--- src/rtl/dev_timer_pkg.sv ---
// ============================================================================
// dev_timer_pkg : register offsets, CTRL bit positions, FSM states, lane merge
// Revision 1.0
// ============================================================================
`default_nettype none

package dev_timer_pkg;

  localparam logic [1:0] TC_CTRL   = 2'd0;
  localparam logic [1:0] TC_PRESET = 2'd1;
  localparam logic [1:0] TC_COUNT  = 2'd2;

  localparam int CTRL_EN      = 0;
  localparam int CTRL_MODE_LO = 1;
  localparam int CTRL_MODE_HI = 2;
  localparam int CTRL_IM      = 3;

  typedef enum logic [1:0] {
    ST_IDLE = 2'd0,
    ST_LOAD = 2'd1,
    ST_CNT  = 2'd2,
    ST_INT  = 2'd3
  } state_e;

  // Replace each byte lane whose enable is set, keep the others.
  function automatic logic [31:0] lane_merge(input logic [31:0] old_v,
                                             input logic [31:0] new_v,
                                             input logic [3:0]  be);
    logic [31:0] res;
    res = old_v;
    for (int i = 0; i < 4; i++) begin
      if (be[i]) res[8*i +: 8] = new_v[8*i +: 8];
    end
    return res;
  endfunction

endpackage

`default_nettype wire

--- src/rtl/dev_timer.sv ---
// ============================================================================
// dev_timer : memory-mapped countdown timer (CTRL/PRESET/COUNT) with IRQ line
// Revision 1.0
// ============================================================================
`default_nettype none

module dev_timer
  import dev_timer_pkg::*;
#(
  parameter logic [31:0] BASE = 32'h0000_7F00
) (
  input  logic        clk,
  input  logic        reset,
  input  logic [31:0] addr,
  input  logic [31:0] wdata,
  input  logic [3:0]  byteen,
  output logic [31:0] rdata,
  output logic        irq
);

  logic [3:0]  ctrl_q;
  logic [31:0] preset_q;
  logic [31:0] count_q;
  logic        irq_pend_q;
  state_e      state_q;

  logic        sel;
  logic        wr_ctrl;
  logic        wr_preset;
  logic [31:0] ctrl_merged;
  logic [3:0]  ctrl_d;
  logic [31:0] preset_d;
  logic        en;
  logic        mode_nz;
  logic        unused_addr_lsb;

  assign sel       = (addr[31:4] == BASE[31:4]);
  assign wr_ctrl   = sel && (byteen != 4'b0000) && (addr[3:2] == TC_CTRL);
  assign wr_preset = sel && (byteen != 4'b0000) && (addr[3:2] == TC_PRESET);

  assign ctrl_merged = lane_merge({28'h0, ctrl_q}, wdata, byteen);
  assign ctrl_d      = ctrl_merged[3:0];
  assign preset_d    = lane_merge(preset_q, wdata, byteen);

  assign en      = ctrl_q[CTRL_EN];
  assign mode_nz = (ctrl_q[CTRL_MODE_HI:CTRL_MODE_LO] != 2'b00);

  assign unused_addr_lsb = ^addr[1:0];

  always_comb begin
    rdata = 32'h0;
    if (sel) begin
      case (addr[3:2])
        TC_CTRL:   rdata = {28'h0, ctrl_q};
        TC_PRESET: rdata = preset_q;
        TC_COUNT:  rdata = count_q;
        default:   rdata = 32'h0;
      endcase
    end
  end

  assign irq = ctrl_q[CTRL_IM] & irq_pend_q;

  always_ff @(posedge clk) begin
    if (reset) begin
      ctrl_q     <= 4'h0;
      preset_q   <= 32'h0;
      count_q    <= 32'h0;
      irq_pend_q <= 1'b0;
      state_q    <= ST_IDLE;
    end else begin
      // A bus write to CTRL overrides the one-shot En clear in INT.
      if (wr_ctrl) begin
        ctrl_q <= ctrl_d;
      end else if (state_q == ST_INT && !mode_nz) begin
        ctrl_q[CTRL_EN] <= 1'b0;
      end

      if (wr_preset) preset_q <= preset_d;

      if (state_q == ST_CNT && en && count_q == 32'h0) begin
        irq_pend_q <= 1'b1;
      end else if (wr_ctrl || (state_q == ST_INT && mode_nz)) begin
        irq_pend_q <= 1'b0;
      end

      case (state_q)
        ST_IDLE: if (en) state_q <= ST_LOAD;
        ST_LOAD: begin
          count_q <= preset_q;
          state_q <= ST_CNT;
        end
        ST_CNT: begin
          if (!en) begin
            state_q <= ST_IDLE;
          end else if (count_q == 32'h0) begin
            state_q <= ST_INT;
          end else begin
            count_q <= count_q - 32'd1;
          end
        end
        ST_INT:  state_q <= ST_IDLE;
        default: state_q <= ST_IDLE;
      endcase
    end
  end

endmodule

`default_nettype wire

--- config.mk ---
export PLATFORM = ihp-sg13g2
export DESIGN_NAME = dev_timer
export DESIGN_NICKNAME = d
export VERILOG_FILES = /design/src/rtl/dev_timer_pkg.sv /design/src/rtl/dev_timer.sv
export SDC_FILE = /design/constraint.sdc
export NUM_CORES = 1
export LEC_CHECK = 0
export BUFFER_PORTS_ARGS = -buffer_cell sg13g2_buf_2
export CAP_MARGIN = 20
export CORE_MARGIN = 24
export CORE_UTILIZATION = 52
export CTS_BUF_LIST = sg13g2_buf_4
export CTS_CLUSTER_SIZE = 5
export DETAILED_ROUTE_END_ITERATION = 7
export GPL_TIMING_DRIVEN = 0
export PLACE_DENSITY_LB_ADDON = 0.25
export SYNTH_ARGS = -nofsm -noshare
export SYNTH_HDL_FRONTEND = slang
export SYNTH_SLANG_ARGS = --single-unit
--- constraint.sdc ---
create_clock -name clk -period 1.39 [get_ports clk]
set_input_delay 0 -clock clk [delete_from_list [all_inputs] [get_ports clk]]
set_output_delay 0 -clock clk [all_outputs]
set_load 0.02 [all_outputs]
Word-level counts from Yosys, hierarchy flattened

Index checks and enable logic that the tools add are counted.

Bitwise gates (word level): 1
Add/sub/neg operators: 1
Equal/unequal tests: 11
Reduce and logical (&&, ||, !) cells: 25
Multiplexer cells: 14

Operator list:

| cell                                                                     | count |
|---|---|
| 32-bit 2-to-1 mux                                                        | 3 |
| 32-bit case mux with 3 select lines                                      | 1 |
| 32-bit case mux with 2 select lines                                      | 1 |
| 32-bit logical NOT                                                       | 1 |
| 32-bit by 1-bit subtractor with 32-bit output (second input constant)    | 1 |
| 28-bit by 11-bit equality test with 1-bit output (second input constant) | 1 |
| 2-bit AND reduction                                                      | 7 |
| 2-bit inequality test (second input constant)                            | 4 |
| 2-bit case mux with 4 select lines                                       | 1 |
| 2-bit nonzero test                                                       | 4 |
| 1-bit logical AND                                                        | 7 |
| 2-bit equality test (second input constant)                              | 3 |
| 2-bit 2-to-1 mux                                                         | 3 |
| 1-bit 2-to-1 mux                                                         | 5 |
| 2-bit by 1-bit equality test with 1-bit output (second input constant)   | 2 |
| 2-bit logical NOT                                                        | 2 |
| 4-bit nonzero test                                                       | 1 |
| 3-bit by 2-bit inequality test with 1-bit output (second input constant) | 1 |
| 3-bit AND reduction                                                      | 1 |
| 1-bit bitwise AND                                                        | 1 |
| 1-bit logical NOT                                                        | 1 |
| 1-bit logical OR                                                         | 1 |

Word-level logic and storage cells: 61
Input bits: 70
Output and inout bits: 33
Register bits after elaboration: 71

Longest topological paths before layout

Gate-level depths: netlist of run 1.

Depth in word-level cells: 6
Gate-level depth with buffers: 11
Gate-level depth less buffers: 6

Worst setup path after synthesis of run 1

Ideal clock, no wire load.

Kind: reg2reg
Start: register count_q[1]
End: register count_q[16]
Clock period less this slack: 1,527 ps
Cell stages (with the launch flop): 11
Arrival: 1,399 ps
Slack: -137 ps
Buffers on the path: 4
Library setup time: 128 ps
Path through: dfrbpq_1 > or4_1 > buf_4 > nor3_2 > and4_1 > buf_8 > a21o_2 > buf_16 > buf_16 > o21ai_1 > a21oi_2

Longest elaborated chain between the ends: 4

RTL lines:

| element                                       | line            | RTL |
|---|---|---|
| start: declaration                            | dev_timer.sv:23 | `logic [31:0] count_q;` |
| start signal: assignment                      | dev_timer.sv:90 | `count_q <= preset_q;` |
| start signal: assignment                      | dev_timer.sv:99 | `count_q <= count_q - 32'd1;` |
| 32-bit by 1-bit subtractor with 32-bit output | dev_timer.sv:99 |  |
| 32-bit 2-to-1 mux                             | dev_timer.sv:96 | `end else if (count_q == 32'h0) begin` |
| 32-bit 2-to-1 mux                             | dev_timer.sv:94 | `if (!en) begin` |
| 32-bit case mux with 2 select lines           | dev_timer.sv:87 | `case (state_q)` |

Several ways; a longest one is shown, not always the timed one. The select of a mux whose other input is x is not followed.
A chain may end at the register's enable or synchronous reset.

Final worst setup path of run 1

Start: register count_q[1]
End: register count_q[20]

Same word-level chain as after synthesis.

==> results of run 1 <==
==> cell usage after synthesis, types with 13 or more instances <==
library cell | number | area share (%)
dfrbpq_1 | 71 | 42
nor2_1 | 57 | 5.0
and2_1 | 54 | 5.9
o21ai_1 | 48 | 5.2
mux2_1 | 44 | 9.6
a22oi_1 | 42 | 5.5
buf_1 | 38 | 3.3
nand2_1 | 28 | 2.4
a21oi_1 | 25 | 2.7
a21oi_2 | 21 | 3.6
nor4_1 | 15 | 2.0
inv_1 | 13 | 0.85
nor3_1 | 13 | 1.4
==> critical path, cell delays in order (launching register included) <==
cell and delay (ns):
dfrbpq_2 0.20, or4_1 0.26, nor3_2 0.16, and4_2 0.24, buf_8 0.09, a21o_2 0.13
buf_8 0.10, buf_16 0.07, buf_16 0.07, o21ai_1 0.08, a21oi_2 0.08
==> routing by layer <==
metal   GRT usage (%)  vias to the layer above  routed length (um)
Metal1              -                     2457                   -
Metal2           24.2                     2250               10900
Metal3           15.7                      362               10300
Metal4          0.840                        9                2170
Metal5              0                        -                  36
==> power groups by stage <==
| stage | Sequential (W) | Combinational [W] | Clock, W |
|---|---|---|---|
| final | 0.00275 | 0.000224 | 0.00101 |
| after global routing | 0.00275 | 0.000243 | 0.00113 |
| after CTS | 0.00275 | 0.000214 | 0.00103 |
| after detailed placement | 0.00279 | 0.000154 | 0 |
| after global placement | 0.00279 | 0.000140 | 0 |
| after floorplan | 0.00279 | 0.0000598 | 0 |
==> layout make-up <==
cell class	instances	area [um^2]
Buffer	44	510
Clock buffer	17	247
Clock inverter	15	81.6
Fill cell	634	3700
Inverter	13	70.8
Multi-Input combinational cell	401	4370
Sequential cell	71	3490
Tie cell	71	515
Timing Repair Buffer	202	2340
==> logic make-up after synthesis <==
group                  Yosys count  share of synthesized area [%]
multiplexers                    44                           9.56
flip-flops                      71                           41.6
buffers and inverters           64                           7.89
AND/OR/NAND/NOR                216                           23.0
other                            1                         0.0869
AO/OA/AOI/OAI                  141                           17.8
==> per-stage QoR <==
stage / std cells / cell area, um^2 / power [W]
2_1_floorplan: 607 / 8900 / 0.00285
3_3_place_gp: 705 / 9790 / 0.00293
3_5_place_dp: 740 / 10000 / 0.00295
4_1_cts: 823 / 11500 / 0.00400
5_1_grt: 834 / 11600 / 0.00413
6_report: 834 / 11600 / 0.00399
==> repair_timing <==
action / CTS / global route
cloned: 0 / 0
setup buffers: 21 / 14
endpoints found under the setup margin: 42 / 43
hold endpoints to repair: 38 / 0
pin swaps: 27 / 32
gates resized for setup: 63 / 26
hold buffers: 34 / 0
==> registers in the layout, summed over array words and instances, names as in the netlist <==
register    flops
state_q         2
preset_q       32
count_q        32
irq_pend_q      1
ctrl_q          4
==> final timing paths <==
kind	to	cells past startpoint	slack [ns]	from
worst max-delay path	count_q[20]	10	-0.21	count_q[1]
worst min-delay path	ctrl_q[0]	5	0.03	byteen[0]
worst max register to register	count_q[20]	10	-0.21	count_q[1]
worst min register to register	state_q[0]	1	0.32	state_q[0]
==> flow_metrics.py, run 1 <==
metrics = {
    "run_status": {
        "status": "complete, but fails checks",
        "violations": "max-fanout violations, negative setup slack",
    },
    "clock_network": {
        "path_clk_slew_ns": 0.05,
        "tritoncts": "built",
        "htreeDepth": 4,
        "clk_latency_ns": 0.29,
        "cts_buffers": 17,
        "root_buffer": "buf_4",
        "cts.sinks": 71,
        "clk_path_buf_depth": 2,
    },
    "power": {
        "power.leakage_nw": 328,
        "power.switching_w": 0.000641,
        "peakVddDrop_mv": 5.13,
        "switching_share_pct": 16.1,
        "p_clk_share_pct": 25.3,
        "p_comb_share_pct": 5.6,
        "p_seq_share_pct": 69.0,
        "p_int_w": 0.00335,
        "power_density_mw_per_mm2": 343,
    },
    "route": {
        "drc": 0,
        "viasPerCell": 6.09,
        "vias": 5078,
        "wl_per_cell_um": 28.0,
        "drt.antenna.violating_nets": 0,
        "dr.pass1.iters": 5,
        "dr.first_iter.drc_count": 400,
        "wirelength_um": 23300,
    },
    "synth": {
        "syn_area_per_cell_um2": 15.6,
        "syn-instance-count": 537,
        "synth_ff_type": "dfrbpq_1",
        "netlist-cell-type-count": 31,
        "synth_area_mm2": 0.00835,
        "ys_ff_latch": 71,
        "ys.warnings.count": 1,
        "yosysSeqAreaShare_pct": 41.6,
    },
    "placement": {
        "place_hpwl_um": 16700,
        "dp_slack_ns": -0.864,
        "io_buffers": 98,
        "gp_congestion": 0.586,
    },
    "die": {
        "die_x_um": 175,
        "die-height_um": 175,
        "core_area_mm2": 0.0153,
        "start_util_pct": 54.5,
        "rows": 32,
        "well_tap_count": 0,
        "die-area_mm2": 0.0305,
        "ioPinCount": 103,
    },
    "layout": {
        "drive_above_1_share_pct": 25.3,
        "area_growth_pct": 39.2,
        "post-route-util_pct": 75.8,
        "layout.nets": 891,
        "mostFrequentLayoutCells": "buf_2 (111), buf_1 (77), tiehi (71), dfrbpq_1 (65), nor2_1 (55)",
        "final_common_cell": "buf_2",
        "diodes": 0,
    },
    "global_routing": {
        "track_usage_pct": 9.92,
        "antenna_found_initial": 0,
        "grt_pass1_wl_um": 34200,
        "grt_overflow": 0,
        "grt_start_max_net_pins": 17,
        "grt_pass1_vias": 4925,
    },
    "timing": {
        "rsz0062_at_grt": "yes",
        "tightest_slew_ns": 0.331,
        "setup_ws_ns": -0.214,
        "finalHoldWorstSlack_ns": 0.0290,
        "maxSlewHeadroom_pct": 86.8,
        "post-route-min-period_ns": 1.60,
        "clock_skew_ns": 0.00850,
        "finalHoldViolCount": 0,
        "finalCritPeriodShare_pct": 115,
        "fanout_violations": 1,
        "setup_violations": 34,
        "tns_ns": -4.82,
        "slew_viol_final": 0,
        "fmax_mhz": 623,
    },
    "critical_path": {
        "endpoint_kind": "flop",
        "critPathMaxFanout": 8,
        "crit_required_ns": 1.55,
        "crit_type": "flop to flop",
        "arrival_ns": 1.77,
        "start_kind": "flop",
    },
    "hold_path": {
        "worstHoldPathType": "input port to flop",
    },
    "flow_run": {
        "drv_cap": 0,
    },
}
Note: power is estimated with default switching activity, not from simulation.
==> run 2: changes to the inputs <==
- CTS_BUF_LIST: sg13g2_buf_4 -> sg13g2_buf_8
==> run 2 against run 1 <==
The flow still finishes with violations (max-fanout violations, negative setup slack). Register-to-register slack improved by 0.02 ns. Critical path depth grew 1. Critical endpoint is now count_q[29]. Critical path type unchanged. Clock power up 52%. Clock skew is 0.0043 ns lower. Via count shrank 3.9%. Wire length shrank 3.3%. Global-route usage fell by 0.32 points. Total power up 12%.
==> flow_metrics.py, run 2 (synthesized netlist as in run 1, its figures left out) <==
metrics = {
    "route": {
        "viasPerCell": 6.09,
        "dr.pass1.iters": 5,
        "metal2_length_um": 10800,
        "wl_per_cell_um": 28.2,
        "dr.first_iter.drc_count": 320,
        "metal3_length_um": 9930,
        "drc": 0,
        "wirelength_um": 22600,
        "vias": 4881,
        "drt.antenna.violating_nets": 0,
        "route.metal4.wl_um": 1740,
    },
    "timing": {
        "rsz0062_at_grt": "yes",
        "slew_viol_final": 0,
        "finalCritPeriodShare_pct": 114,
        "tightest_slew_ns": 0.360,
        "setup_ws_ns": -0.197,
        "fanout_violations": 1,
        "finalHoldWorstSlack_ns": 0.0314,
        "maxSlewHeadroom_pct": 85.6,
        "post-route-min-period_ns": 1.59,
        "finalHoldViolCount": 0,
        "fmax_mhz": 630,
        "setup_violations": 34,
        "clock_skew_ns": 0.00421,
    },
    "clock_network": {
        "root_buffer": "buf_8",
        "path_clk_slew_ns": 0.03,
        "cts.sinks": 71,
        "clk_latency_ns": 0.23,
        "tritoncts": "built",
        "clk_path_buf_depth": 2,
        "cts_buffers": 17,
        "htreeDepth": 4,
    },
    "placement": {
        "dpl.cell_count": 740,
        "dp_slack_ns": -0.864,
        "io_buffers": 98,
        "place_hpwl_um": 16700,
        "gp_congestion": 0.586,
    },
    "global_routing": {
        "grt_overflow": 0,
        "antenna_found_initial": 0,
        "grt_pass1_vias": 4728,
        "grt_start_max_net_pins": 17,
        "track_usage_pct": 9.61,
        "grt_pass1_wl_um": 33100,
    },
    "critical_path": {
        "endpoint_kind": "flop",
        "crit_required_ns": 1.49,
        "crit_type": "flop to flop",
        "arrival_ns": 1.69,
        "start_kind": "flop",
        "critPathMaxFanout": 8,
    },
    "die": {
        "core_area_mm2": 0.0153,
        "die-area_mm2": 0.0305,
        "die-height_um": 175,
        "well_tap_count": 0,
        "ioPinCount": 103,
        "die_x_um": 175,
        "rows": 32,
        "start_util_pct": 54.5,
    },
    "layout": {
        "mostFrequentLayoutCells": "buf_2 (108), buf_1 (78), tiehi (71), dfrbpq_1 (67), nor2_1 (55)",
        "post-route-util_pct": 73.4,
        "seq_area_mm2": 0.00349,
        "area_growth_pct": 34.8,
        "layout.nets": 858,
        "final_cells": 801,
        "fillCellCount": 662,
        "multi_input_area_mm2": 0.00437,
        "drive_above_1_share_pct": 25.8,
        "final_common_cell": "buf_2",
        "reg_top3": "count_q x32, preset_q x32, ctrl_q x4",
        "diodes": 0,
    },
    "flow_run": {
        "drv_cap": 0,
    },
    "power": {
        "peakVddDrop_mv": 7.13,
        "power.leakage_nw": 343,
        "power_density_mw_per_mm2": 397,
    },
    "run_status": {
        "status": "complete, but fails checks",
        "violations": "max-fanout violations, negative setup slack",
    },
    "hold_path": {
        "worstHoldPathType": "input port to flop",
    },
}
-- run 2: cell types whose count changed in the layout (fill, tap and decap cells not counted), sizes merged --
cell | previous run | this run
dlygate4sd3 | 34 | 1
-- run 2: final timing paths --
kind | start | to | slack, ns | depth (start not counted)
setup reg to reg | count_q[18] | count_q[29] | -0.20 | 11
hold / removal | wdata[25] | preset_q[25] | 0.03 | 3
hold reg to reg | state_q[0] | state_q[0] | 0.32 | 1
setup / recovery | count_q[18] | count_q[29] | -0.20 | 11
-- run 2: power by group --
| part | total (W) | internal, W | switching, W |
|---|---|---|---|
| clock | 0.00154 | 0.000922 | 0.000619 |
| sequential | 0.00276 | 0.00276 | 0.000000000000406 |
| combinational | 0.000166 | 0.0000660 | 0.0000997 |
-- run 2: per-layer routing --
metal / global-route usage (%) / share of wire [%]
Metal5: 0 / 0.30
Metal3: 15.2 / 44
Metal2: 23.8 / 48
Metal4: 0.377 / 7.7
-- run 2: final cells by class --
cell class | count | share of cell area [%]
Clock buffer | 17 | 3.56
Sequential cell | 71 | 31.0
Timing Repair Buffer | 169 | 16.1
Clock inverter | 15 | 0.725
Tie cell | 71 | 4.58
Multi-Input combinational cell | 401 | 38.8
Buffer | 44 | 4.66
Inverter | 13 | 0.629
-- run 2: worst max-delay path, cell delays in order, from the launching register on --
cell and delay, ns:
dfrbpq_1 0.18, buf_8 0.09, nor4_2 0.15, and4_1 0.20
and4_2 0.23, buf_8 0.09, a21o_2 0.13, buf_8 0.10
buf_16 0.07, buf_16 0.07, o21ai_1 0.07, a21oi_2 0.07
-- run 2: metrics by stage --
stage / instance area [um^2] / TNS (ns) / total power (W)
global placement: 9790 / -10.10 / 0.00293
finish: 11300 / -4.76 / 0.00447
global route: 11300 / -6.79 / 0.00460
floorplan: 8900 / -1.80 / 0.00285
CTS: 11100 / -5.54 / 0.00448
detailed placement: 10000 / -24.20 / 0.00295
-- run 2: timing repair --
item | CTS | global route
resized for setup | 67 | 16
setup endpoints to repair | 42 | 51
hold buffers | 1 | 0
setup buffers | 20 | 15
pin swaps | 24 | 23
endpoints found under the hold margin | 1 | 0
==> run 3: changes to the inputs <==
- CORE_UTILIZATION: 52 -> 51
- CTS_BUF_LIST: sg13g2_buf_8 -> sg13g2_buf_8 sg13g2_buf_16
==> run 3 against run 2 <==
The run still ends with max-fanout violations, negative setup slack unresolved. Cell count increased by 4.4%. Die area grew 1.4%. Sequential power about the same. Core utilization rose by 2.8 points. Critical path type unchanged. Highest routed layer is now Metal4.
==> flow_metrics.py, run 3 (synthesized netlist as in run 1, its figures left out) <==
metrics = {
    "run_status": {
        "status": "complete, but fails checks",
        "violations": "max-fanout violations, negative setup slack",
    },
    "placement": {
        "io_buffers": 98,
        "place_hpwl_um": 16600,
        "gp_congestion": 0.619,
        "placed_area_mm2": 0.0100,
    },
    "die": {
        "die_x_um": 176,
        "ioPinCount": 103,
        "core_area_mm2": 0.0159,
        "die-height_um": 176,
        "die-area_mm2": 0.0310,
        "rows": 33,
        "start_util_pct": 52.4,
        "well_tap_count": 0,
    },
    "clock_network": {
        "tritoncts": "built",
        "cts.sinks": 71,
        "clk_path_buf_depth": 2,
        "root_buffer": "buf_8",
        "htreeDepth": 4,
        "path_clk_slew_ns": 0.03,
        "clk_latency_ns": 0.30,
        "cts_buffers": 17,
    },
    "critical_path": {
        "arrival_ns": 1.76,
        "endpoint_kind": "flop",
        "critPathMaxFanout": 3,
        "start_kind": "flop",
        "cp.depth": 10,
        "path_delay_family": "simple AND/OR/NAND/NOR gates",
        "rrSetupSlack_ns": -0.21,
        "timing.rr.start": "count_q[1]",
        "slowest_delay_ns": 0.25,
        "crit_required_ns": 1.55,
        "slowest_stage": "or4_1",
        "critical_path.most_common_cell": "buf_16",
        "path_cells": "or4_1 > nor3_2 > and4_2 > buf_8 > a21o_2 > buf_16 > buf_16 > buf_1 > o21ai_1 > a21oi_1",
        "crit_type": "flop to flop",
        "r2r_end": "count_q[7]",
        "cp_num_buf_inv": 4,
        "reg2regPathDepth": 10,
    },
    "hold_path": {
        "worstHoldPathType": "input port to flop",
        "min_from": "addr[3]",
        "holdPathStages": 5,
        "hold-path-endpoint": "ctrl_q[0]",
    },
    "route": {
        "dr.pass1.iters": 4,
        "dr.first_iter.drc_count": 417,
        "vias": 5027,
        "drc": 0,
        "drt.antenna.violating_nets": 0,
        "wl_per_cell_um": 27.6,
        "wirelength_um": 23100,
        "viasPerCell": 6.01,
    },
    "timing": {
        "finalHoldViolCount": 0,
        "slew_viol_final": 0,
        "tns_ns": -5.60,
        "finalCritPeriodShare_pct": 115,
        "post-route-min-period_ns": 1.60,
        "tightest_slew_ns": 0.305,
        "finalHoldWorstSlack_ns": 0.112,
        "clock_skew_ns": 0.00489,
        "maxSlewHeadroom_pct": 87.8,
        "fanout_violations": 1,
        "setup_ws_ns": -0.207,
        "setup_violations": 34,
        "fmax_mhz": 626,
        "rsz0062_at_grt": "yes",
    },
    "power": {
        "total_power_w": 0.00551,
        "peakVddDrop_mv": 5.96,
        "power.leakage_nw": 354,
        "power_density_mw_per_mm2": 454,
    },
    "global_routing": {
        "grt_overflow": 0,
        "grt_pass1_wl_um": 35200,
        "antenna_found_initial": 0,
        "grt_start_max_net_pins": 17,
        "grt_pass1_vias": 5088,
        "track_usage_pct": 10.0,
    },
    "layout": {
        "mostFrequentLayoutCells": "buf_2 (115), buf_1 (76), tiehi (71), dfrbpq_1 (67), nor2_1 (56)",
        "drive_above_1_share_pct": 24.3,
        "diodes": 0,
        "layout.nets": 893,
        "final_common_cell": "buf_2",
        "area_growth_pct": 45.3,
        "reg_top3": "count_q x32, preset_q x32, ctrl_q x4",
        "final_area_mm2": 0.0121,
    },
    "flow_run": {
        "drv_cap": 0,
    },
}
run 3: metal layers:
layer,share of wire [%],wire length (um),GRT usage (%)
Metal3,45,10300,16.1
Metal5,0,0,0
Metal2,49,11400,24.6
Metal4,6.2,1440,0.436
run 3: cell type report:
type                            count  area [um^2]
Buffer                             46          617
Clock buffer                       17          749
Inverter                           13         70.8
Timing Repair Buffer              202         2290
Clock inverter                     15         81.6
Multi-Input combinational cell    401         4330
Tie cell                           71          515
Fill cell                         628         3790
Sequential cell                    71         3490
run 3: per-stage QoR:
step	utilization [%]	cells	worst slack, ns
6_report	76.2	836	-0.207
5_1_grt	76.2	836	-0.330
4_1_cts	74.4	824	-0.269
3_5_place_dp	63.0	740	-0.836
3_3_place_gp	61.4	705	-0.296
2_1_floorplan	-	607	-0.0800
run 3: worst max-delay path by stage:
| stage | from | endpoint |
|---|---|---|
| after floorplan | count_q[2] | count_q[11] |
| after global placement | count_q[3] | count_q[30] |
| after detailed placement | count_q[8] | count_q[29] |
| after CTS | count_q[3] | count_q[29] |
| after global routing | count_q[18] | count_q[7] |
| final | count_q[1] | count_q[7] |
run 3: power by group:
group,switching [W],internal (W)
registers,0.000000000000398,0.00277
logic,0.000109,0.000115
clock network,0.000764,0.00175
total,0.000874,0.00463
run 3: worst min-delay path, cell delays in order:
cell and delay (ns):
buf_2 0.08, or3_1 0.11, o21ai_1 0.07, nand3b_1 0.05, a21oi_1 0.05
run 3: repair_timing:
| action | 4_1_cts | 5_1_grt |
|---|---|---|
| setup buffers | 21 | 14 |
| setup endpoints to repair | 42 | 71 |
| hold buffers | 34 | 0 |
| endpoints found under the hold margin | 37 | 0 |
| pin swaps | 20 | 27 |
| gates resized for setup | 47 | 26 |
